### src/rtl/knight_rider_scanner.sv
// Knight Rider LED scanner: a single lit LED sweeps up and down the bar, one step per TICK while RUN is high.
// Optional trailing LED is enabled by defining KRS_TAIL_EN.
module knight_rider_scanner #(
    parameter int NLEDS = 10,
    parameter int DWELL = 0
) (
    input  logic             CLK,
    input  logic             CLR,
    input  logic             TICK,
    input  logic             RUN,
    output logic [NLEDS-1:0] LED,
    output logic [3:0]       POS,
    output logic             DIR,
    output logic             WRAP
);

    typedef enum logic [1:0] {UP, HOLD_HI, DOWN, HOLD_LO} state_t;

    localparam logic [3:0]       PMAX = 4'(NLEDS - 1);
    localparam logic [3:0]       DW   = 4'(DWELL);
    localparam logic [NLEDS-1:0] ONE  = {{(NLEDS-1){1'b0}}, 1'b1};

    state_t           state, state_n;
    logic [3:0]       pos, pos_n;
    logic [3:0]       cnt, cnt_n;
    logic             dir, dir_n;
    logic             wrap, wrap_n;
    logic [NLEDS-1:0] led, led_n;
    logic             adv;

    assign adv = TICK & RUN;

`ifdef KRS_TAIL_EN
    logic [3:0] tail, tail_n;
    logic       tail_valid, tail_valid_n;

    // The tail always records the position before the latest advance, so it
    // coincides with POS while dwelling at an end.
    assign tail_n       = adv ? pos : tail;
    assign tail_valid_n = tail_valid | adv;

    always_ff @(posedge CLK or negedge CLR) begin
        if (!CLR) begin
            tail       <= 4'd0;
            tail_valid <= 1'b0;
        end else begin
            tail       <= tail_n;
            tail_valid <= tail_valid_n;
        end
    end
`endif

    always_ff @(posedge CLK or negedge CLR) begin
        if (!CLR) begin
            state <= UP;
            pos   <= 4'd0;
            cnt   <= 4'd0;
            dir   <= 1'b1;
            wrap  <= 1'b0;
            led   <= '0;
        end else begin
            state <= state_n;
            pos   <= pos_n;
            cnt   <= cnt_n;
            dir   <= dir_n;
            wrap  <= wrap_n;
            led   <= led_n;
        end
    end

    always_comb begin
        state_n = state;
        pos_n   = pos;
        cnt_n   = cnt;
        dir_n   = dir;
        wrap_n  = 1'b0;
        if (adv) begin
            case (state)
                UP: begin
                    if (pos < PMAX) pos_n = pos + 4'd1;
                    if (pos_n >= PMAX) begin
                        if (DW != 4'd0) begin
                            state_n = HOLD_HI;
                            cnt_n   = DW;
                        end else begin
                            state_n = DOWN;
                            dir_n   = 1'b0;
                        end
                    end
                end
                HOLD_HI: begin
                    cnt_n = cnt - 4'd1;
                    if (cnt <= 4'd1) begin
                        state_n = DOWN;
                        dir_n   = 1'b0;
                        cnt_n   = 4'd0;
                    end
                end
                DOWN: begin
                    if (pos != 4'd0) pos_n = pos - 4'd1;
                    if (pos_n == 4'd0) begin
                        wrap_n = 1'b1;
                        if (DW != 4'd0) begin
                            state_n = HOLD_LO;
                            cnt_n   = DW;
                        end else begin
                            state_n = UP;
                            dir_n   = 1'b1;
                        end
                    end
                end
                HOLD_LO: begin
                    cnt_n = cnt - 4'd1;
                    if (cnt <= 4'd1) begin
                        state_n = UP;
                        dir_n   = 1'b1;
                        cnt_n   = 4'd0;
                    end
                end
                default: begin
                    state_n = UP;
                    pos_n   = 4'd0;
                    cnt_n   = 4'd0;
                    dir_n   = 1'b1;
                end
            endcase
        end
    end

    // LED is registered from the next position so it lines up with POS.
    always_comb begin
        led_n = '0;
        if (RUN) begin
            led_n = ONE << pos_n;
`ifdef KRS_TAIL_EN
            if (tail_valid_n) led_n = led_n | (ONE << tail_n);
`endif
        end
    end

    assign LED  = led;
    assign POS  = pos;
    assign DIR  = dir;
    assign WRAP = wrap;

endmodule

### config.mk
export PLATFORM = ihp-sg13g2
export DESIGN_NAME = knight_rider_scanner
export DESIGN_NICKNAME = d
export VERILOG_FILES = /design/src/rtl/knight_rider_scanner.sv
export SDC_FILE = /design/constraint.sdc
export NUM_CORES = 1
export LEC_CHECK = 0
export ABC_AREA = 1
export BUFFER_PORTS_ARGS = -buffer_cell sg13g2_buf_2
export CELL_PAD_IN_SITES_DETAIL_PLACEMENT = 1
export CELL_PAD_IN_SITES_GLOBAL_PLACEMENT = 2
export CORE_MARGIN = 24
export CORE_UTILIZATION = 34
export CTS_CLUSTER_DIAMETER = 40
export CTS_CLUSTER_SIZE = 4
export DETAILED_ROUTE_END_ITERATION = 8
export PLACE_DENSITY_LB_ADDON = 0.25
export SLEW_MARGIN = 15
export SYNTH_ARGS = -nofsm -noshare
export SYNTH_HDL_FRONTEND = slang
export SYNTH_SLANG_ARGS = --single-unit
### constraint.sdc
create_clock -name CLK -period 1.16 [get_ports CLK]
set_input_delay 0.116 -clock CLK [delete_from_list [all_inputs] [get_ports CLK]]
set_output_delay 0.116 -clock CLK [all_outputs]
set_load 0.01 [all_outputs]
==> impl_metrics.tcl, run 1 <==
set metrics [dict create \
    period_needed_ns 1.052 \
    end_kind "flop" \
    p_leak_nw 131.4 \
    dpl.hpwl_mm 2.338 \
    instances_no_fill 128 \
    finalSetupTns_ns 0 \
    dpl_cell_area_um2 1680 \
    critPathKind "flop to flop" \
    grt_pass1_wl_mm 4.586 \
    die_h_um 114.0 \
    pwr-share-seq 0.538 \
    die_area_um2 12980 \
    combinationalPowerShare 0.353 \
    status "finished clean" \
    synth_area_um2 1479 \
    cp.arrival_ns 1.11 \
    p_int_mw 1.381 \
    drv_cap 0 \
    die_w_um 114.0 \
    slowest_delay_ns 0.22 \
    clock_latency_ns 0.18 \
    core_um2 3977 \
    synth_compound_area_frac 0.05276 \
    crit_path_top_delay_cell "dfrbpq_2" \
    cts_sinks 17 \
    fin_skew_ns 0.01018 \
    p_switching_mw 0.6587 \
    start_kind "flop" \
    dp_cells 115 \
    max_slew.worst_pin.slew_ns 0.2507 \
    use_metal4 0 \
    vias_per_cell 5.461 \
    fmax_mhz 950.5 \
    cts_buffer_depth 2 \
    cts_max_level 2 \
    maxSlewViolCount 0 \
    clk_pin_slew_worst_paths_ns 0.06 \
    final_core_util 0.4494 \
    gr-total-overflow 0 \
    drc 0 \
    io_pins 20 \
    worstPathCellList "nor2_2 -> nand2_2 -> nand2_1 -> nand2_2 -> nand2_2 -> nand2_2 -> nor2_2 -> nand2_2 -> nor2_1" \
    syn_inst 92 \
    routed_wl_mm 2.988 \
    use_metal2 0.08426 \
    antenna_found_initial 0 \
    numCtsBuffers 5 \
    yosysWarnings 1 \
    grt_pass1_vias 733 \
    antennaDiodeCount 0 \
    wl_per_cell_um 23.34 \
    area_growth_pct 20.86 \
    drv_fanout 0 \
    ys_ff_latch 17 \
    netlist_top_cells_count "dfrbpq_1, nor2_1, nand2_1" \
    cp.required_ns 1.21 \
    min_path_type "primary input to async pin" \
    yosys.area_share.simple 0.3325 \
    synth_flop_cell "dfrbpq_1" \
    nFillCells 296 \
    synthXorXnorAreaFrac 0.01963 \
    synth_area_leaders "dfrbpq_1, nand2_2, nor2_1" \
    syn-num-nets 96 \
    use_metal3 0.05245 \
    gp_congestion 0.4641 \
    ys_seq_area_frac 0.5632 \
    synth_top_area_share 0.5632 \
    nWellTaps 0 \
    drt_iter0_markers 42 \
    grt_max_degree 9 \
    cp_common_cell "nand2_2" \
    p_per_area_nw_per_um2 1141 \
    portBuffers 19 \
    yosysUniqueCellTypes 15 \
    fin_hold_ws_ns 0.1024 \
    yosysTopAreaCell "dfrbpq_1" \
    drive_above_1_share 0.3750 \
    clock_power_share 0.109 \
    synth_comb_area_leader "simple AND/OR/NAND/NOR gates" \
    final_cell_area_um2 1787 \
    final_nets 131 \
    synth_mux_area_frac 0 \
    ir_drop_mv 6.966 \
    cts_tree "done" \
    rows 16 \
    switching_share 0.3230 \
    top_usage_layer "Metal2" \
    start_util 0.3718 \
    drt_pass1_iterations 4 \
    clock-root-buffer "buf_2" \
    finalCritPeriodShare 0.9069 \
    hold_violations 0 \
    setup_viol 0 \
    critPathMaxFanout 6 \
    synth_area_per_cell_um2 16.07 \
    via_count 699 \
    ant_nets 0 \
    track_usage 0.03324 \
    maxSlewHeadroom 0.9000 \
]
[worst paths after layout]
check                                 start  slack [ns]          endpoint  cells past startpoint
setup / recovery           POS[1]$_DFF_PN0_        0.11  LED[4]$_DFF_PN0_                      9
hold / removal                          CLR        0.10  LED[4]$_DFF_PN0_                      1
setup reg to reg           POS[1]$_DFF_PN0_        0.11  LED[4]$_DFF_PN0_                      9
hold reg to reg             DIR$_DFFE_PN1P_        0.31   DIR$_DFFE_PN1P_                      2
max in group asynchronous               CLR        0.74  POS[2]$_DFF_PN0_                      2
min in group CLK                        RUN        0.20  LED[8]$_DFF_PN0_                      5
[registers in the layout, summed over array words and instances, names as in the netlist]
register  cells
LED          10
POS           4
DIR           1
WRAP          1
state         1
[final cells by class]
cell class | count | area (µm²) | share of cell area
flip-flops and latches | 17 | 838.3 | 0.4690
multi-input cells | 67 | 602.4 | 0.3371
repair buffers | 28 | 237.7 | 0.1330
inverters | 8 | 47.17 | 0.02640
clock buffers | 5 | 45.36 | 0.02538
clock inverters | 3 | 16.33 | 0.009137
[cell families after synthesis]
group | Yosys count
simple gates | 57
flops | 17
compound gates | 8
buf+inv | 8
xor+xnor | 2
[stage by stage]
stage                     setup slack (ns)  power (mW)
after floorplan                     0.2568       1.530
final                               0.1079       2.040
after detailed placement           0.09343       1.793
after CTS                          0.05671       2.012
after global placement              0.1066       1.787
after global routing              -0.01718       2.201
[layer usage]
layer / vias up / wire (µm) / share of wire
Metal1: 368 / - / -
Metal2: 324 / 1709 / 0.57
Metal3: 7 / 1255 / 0.42
Metal4: 0 / 23 / 0.0077
Metal5: - / 0 / 0
[power by group through the flow]
stage | logic [mW] | registers, mW | clock network, mW
after global routing | 0.828 | 1.11 | 0.259
after global placement | 0.687 | 1.10 | 0
after CTS | 0.696 | 1.09 | 0.227
final | 0.720 | 1.10 | 0.223
after detailed placement | 0.695 | 1.10 | 0
after floorplan | 0.414 | 1.12 | 0
[placed cells by master, fill, tap and decap left out, drive strengths merged, types with 2 or more instances in the layout]
master  instances
nor2           20
nand2          29
nand3           3
inv            11
a21oi           7
buf            33
dfrbpq         17
xnor2           2
nand2b          3
[repair_timing]
action	CTS	global route
hold buffers	0	0
gates resized for setup	0	4
endpoints found under the setup margin	0	10
setup buffers	0	5
hold endpoints to repair	0	0
[critical path, delay by kind of cell (launching register included)]
kind	cells	cell delay, ns
DFF	1	0.22
and+or+nand+nor	9	0.70
Power figures use the tool's default switching activity.
==> inputs of run 2 (changes only) <==
BUFFER_PORTS_ARGS = -buffer_cell sg13g2_buf_1   (was -buffer_cell sg13g2_buf_2)
==> run 2 against run 1 <==
Via count decreased by 7.4%. Count of clock-buffer cells in the layout is the same. Sequential share of layout area is 1.8 points higher. Critical path depth stayed put. Global-route usage about the same. Non-clock buffer count shrank 4. Wire length down 4.1%. Sequential cell count unchanged. Sequential power about the same. Worst hold slack improved by 0.049 ns. Clock power rose by 2%. Critical endpoint unchanged. Largest cell class unchanged.
==> impl_metrics.tcl, run 2 (synthesis results as in run 1) <==
set metrics [dict create \
    grt_max_degree 9 \
    nFillCells 298 \
    rsz0062_at_grt "false" \
    numCtsBuffers 5 \
    dpl.hpwl_mm 2.298 \
    routed_wl_mm 2.865 \
    final_common_cell "buf_1" \
    critPathKind "flop to flop" \
    cts_hold_buf 0 \
    grt_pass1_wl_mm 4.557 \
    fmax_mhz 959.5 \
    antennaDiodeCount 0 \
    clock-root-buffer "buf_2" \
    reg2reg_depth 9 \
    ir_drop_mv 5.679 \
    end_kind "flop" \
    setup_viol 0 \
    gp_congestion 0.4663 \
    gr-total-overflow 0 \
    r2r_start "POS[1]$_DFF_PN0_" \
    finalCritPeriodShare 0.8985 \
    cp.required_ns 1.22 \
    final_cell_mix "buf_1, nor2_1, nand2_1" \
    core_um2 3977 \
    fin_skew_ns 0.01070 \
    dp_slack_ns 0.1052 \
    die_w_um 114.0 \
    drv_cap 0 \
    p_leak_nw 133.7 \
    cts_max_level 2 \
    largest_reg_flops 10 \
    p_per_area_nw_per_um2 1142 \
    drt_iter0_markers 39 \
    antenna_found_initial 0 \
    clock_latency_ns 0.19 \
    maxSlewHeadroom 0.8906 \
    wl_per_cell_um 23.10 \
    maxSlewViolCount 0 \
    hold_violations 0 \
    setup_ws_ns 0.1178 \
    worstReg2RegEnd "LED[4]$_DFF_PN0_" \
    max_slew.worst_pin.slew_ns 0.2742 \
    status "finished clean" \
    start_util 0.3718 \
    drv_fanout 0 \
    finalSetupTns_ns 0 \
    clk_pin_slew_worst_paths_ns 0.06 \
    cts_buffer_depth 2 \
    die_h_um 114.0 \
    final_nets 127 \
    drt_pass1_iterations 3 \
    critPathMaxFanout 7 \
    ant_nets 0 \
    area_growth_pct 16.32 \
    nWellTaps 0 \
    r2r_slack_ns 0.12 \
    drc 0 \
    io_pins 20 \
    via_count 647 \
    grt_pass1_vias 719 \
    cts_tree "done" \
    cts_sinks 17 \
    die_area_um2 12980 \
    rows 16 \
    min_path_type "primary input to async pin" \
    cp.arrival_ns 1.10 \
    period_needed_ns 1.042 \
    start_kind "flop" \
    drive_above_1_share 0.2258 \
    vias_per_cell 5.218 \
    portBuffers 19 \
    track_usage 0.03372 \
]
## run 2: critical path, stage by stage, from the launching register on
cell and delay, ns:
dfrbpq_2 0.23, nor2_2 0.12, nand2_2 0.07, nand2_1 0.07, nand2_2 0.06, nand2_2 0.05, nand2_2 0.06, nor2_2 0.08
nand2_2 0.09, nor2_1 0.07
## run 2: area by class of cell
type                            instances  area [µm²]  area share
Sequential cell                        17       838.3      0.4873
Inverter                                8       47.17     0.02743
Clock inverter                          3       16.33    0.009494
Timing Repair Buffer                   24       174.2      0.1013
Multi-Input combinational cell         67       598.8      0.3481
Clock buffer                            5       45.36     0.02637
## run 2: layer usage
| layer | vias to the layer above | wire length (µm) | global-route usage |
|---|---|---|---|
| Metal1 | 359 | - | - |
| Metal5 | - | 0 | 0 |
| Metal2 | 286 | 1647 | 0.08909 |
| Metal3 | 2 | 1214 | 0.05047 |
| Metal4 | 0 | 4 | 0 |
## run 2: through the flow
step / cell area (µm²) / std cells / total power, mW / util / hold slack [ns]
after floorplan: 1479 / 92 / 1.530 / - / 0.2130
after global placement: 1646 / 115 / 1.759 / 0.4138 / 0.2896
after detailed placement: 1646 / 115 / 1.748 / 0.4138 / 0.2945
after CTS: 1707 / 123 / 1.977 / 0.4293 / 0.1450
after global routing: 1720 / 124 / 2.114 / 0.4325 / 0.1328
final: 1720 / 124 / 1.964 / 0.4325 / 0.1510
## run 2: worst max path at each step
| stage | startpoint | slack (ns) | cells past startpoint | end |
|---|---|---|---|---|
| after floorplan | POS[1]$_DFF_PN0_ | 0.26 | 9 | LED[4]$_DFF_PN0_ |
| after global placement | POS[1]$_DFF_PN0_ | 0.1 | 9 | LED[4]$_DFF_PN0_ |
| after detailed placement | POS[1]$_DFF_PN0_ | 0.11 | 9 | LED[4]$_DFF_PN0_ |
| after CTS | POS[1]$_DFF_PN0_ | 0.08 | 9 | LED[4]$_DFF_PN0_ |
| after global routing | POS[1]$_DFF_PN0_ | 0.004 | 9 | LED[9]$_DFF_PN0_ |
| final | POS[1]$_DFF_PN0_ | 0.12 | 9 | LED[4]$_DFF_PN0_ |
## run 2: power breakdown
part / internal, mW / switching [mW]
clock: 0.0934 / 0.134
sequential: 1.01 / 0.0892
combinational: 0.230 / 0.409
## run 2: what timing repair did
action	CTS	global route
endpoints found under the hold margin	0	0
setup buffers	0	1
resized for setup	0	3
setup endpoints to repair	0	10
==> inputs of run 3 (changes only) <==
CTS_BUF_LIST = sg13g2_buf_16   (was not set)
CTS_CLUSTER_SIZE = not set   (was 4)
==> run 3 against run 2 <==
Clock power grew to 3.7 times the previous value. Non-clock buffer count is 1 lower. Worst setup slack better by 0.0059 ns. Worst hold slack improved by 0.057 ns. Combinational power about the same. Clock skew down 0.0098 ns. Via count rose by 0.15%. Utilization up 4.3 points. Largest power group unchanged. Design area grew 9.9%.
==> impl_metrics.tcl, run 3 (synthesis results as in run 1) <==
set metrics [dict create \
    rsz0062_at_grt "false" \
    end_kind "flop" \
    cts_sinks 17 \
    antennaDiodeCount 0 \
    track_usage 0.03243 \
    clock-root-buffer "buf_16" \
    numCtsBuffers 5 \
    cts_buffer_depth 2 \
    grt_pass1_wl_mm 4.471 \
    p_leak_nw 129.2 \
    instances_no_fill 123 \
    wl_per_cell_um 22.58 \
    die_h_um 114.0 \
    setup_viol 0 \
    postCtsSetupBuffers 0 \
    routed_wl_mm 2.777 \
    clk_pin_slew_worst_paths_ns 0.02 \
    vias_per_cell 5.268 \
    dp_cells 115 \
    grt_max_degree 9 \
    rows 16 \
    maxSlewHeadroom 0.8865 \
    wl_metal2_mm 1.605 \
    drt_iter0_markers 24 \
    drv_cap 0 \
    clock_latency_ns 0.13 \
    drt_pass1_iterations 4 \
    finalSetupTns_ns 0 \
    via_count 648 \
    dpl.hpwl_mm 2.298 \
    dr_wl_metal3_mm 1.166 \
    cp.required_ns 1.16 \
    largest_reg_flops 10 \
    maxSlewViolCount 0 \
    r2r_slack_ns 0.12 \
    max_slew.worst_pin.slew_ns 0.2845 \
    gr-total-overflow 0 \
    portBuffers 19 \
    io_pins 20 \
    reg2reg_depth 9 \
    antenna_found_initial 0 \
    p_per_area_nw_per_um2 1358 \
    critPathKind "flop to flop" \
    drive_above_1_share 0.2114 \
    fmax_mhz 964.9 \
    start_kind "flop" \
    dr_wl_metal4_um 5 \
    fin_skew_ns 0.0009029 \
    start_util 0.3718 \
    cts_tree "done" \
    final_nets 126 \
    grt_pass1_vias 723 \
    drc 0 \
    nWellTaps 0 \
    top_layer_used "Metal4" \
    finalCritPeriodShare 0.8934 \
    die_area_um2 12980 \
    critPathMaxFanout 5 \
    final_common_cell "buf_1" \
    ir_drop_mv 5.146 \
    ant_nets 0 \
    final_cell_mix "buf_1, nor2_1, dfrbpq_1, nand2_1, nand2_2" \
    core_um2 3977 \
    min_path_type "primary input to async pin" \
    period_needed_ns 1.036 \
    area_growth_pct 27.85 \
    status "finished clean" \
    gp_congestion 0.4663 \
    die_w_um 114.0 \
    cts_max_level 2 \
    hold_violations 0 \
    cp.arrival_ns 1.04 \
    drv_fanout 0 \
]
## run 3: changes by cell type in the layout (fill, tap and decap cells not counted), sizes merged
cell  previous run  this run
buf             29        28
## run 3: final timing paths
kind                                   from          endpoint
setup / recovery           POS[0]$_DFF_PN0_  LED[4]$_DFF_PN0_
hold / removal                          CLR  LED[4]$_DFF_PN0_
setup reg to reg           POS[0]$_DFF_PN0_  LED[4]$_DFF_PN0_
hold reg to reg             DIR$_DFFE_PN1P_   DIR$_DFFE_PN1P_
max in group asynchronous               CLR  LED[5]$_DFF_PN0_
min in group CLK                        RUN  LED[9]$_DFF_PN0_
## run 3: per-stage QoR
step	worst slack (ns)	hold slack (ns)	util	instance area (µm²)	power (mW)
after CTS	0.09964	0.2028	0.4749	1889	2.596
final	0.1236	0.2076	0.4754	1891	2.568
after detailed placement	0.1052	0.2945	0.4138	1646	1.748
after global routing	0.01868	0.2114	0.4754	1891	2.726
after global placement	0.09526	0.2896	0.4138	1646	1.759
after floorplan	0.2568	0.2130	-	1479	1.530
## run 3: layer usage
metal	vias up	global-route usage
Metal1	362	-
Metal2	284	0.08575
Metal3	2	0.04848
Metal4	0	0
Metal5	-	0
## run 3: layout make-up
| cell class | count | area, µm² |
|---|---|---|
| Sequential cell | 17 | 834.6 |
| Clock buffer | 5 | 226.8 |
| Timing Repair Buffer | 23 | 166.9 |
| Multi-Input combinational cell | 67 | 598.8 |
| Inverter | 8 | 47.17 |
| Clock inverter | 3 | 16.33 |
| Fill cell | 283 | 2087 |
## run 3: timing repair
action	CTS	global route
endpoints found under the hold margin	0	0
setup endpoints to repair	0	1
hold buffers	0	0
gates resized for setup	0	1
## run 3: worst max-delay path, stage by stage (launching register included)
cell and delay [ns]:
dfrbpq_1 0.22, nor2_2 0.13, nand2_2 0.07, nand2_1 0.07, nand2_2 0.06, nand2_2 0.05, nand2_2 0.06, nor2_2 0.08
nand2_2 0.10, nor2_1 0.07
## run 3: power by group
group          internal, mW  total (mW)  switching [mW]
clock                 0.634       0.833           0.199
sequential             1.01        1.10          0.0871
combinational         0.227       0.637           0.410
total                  1.87        2.57           0.697
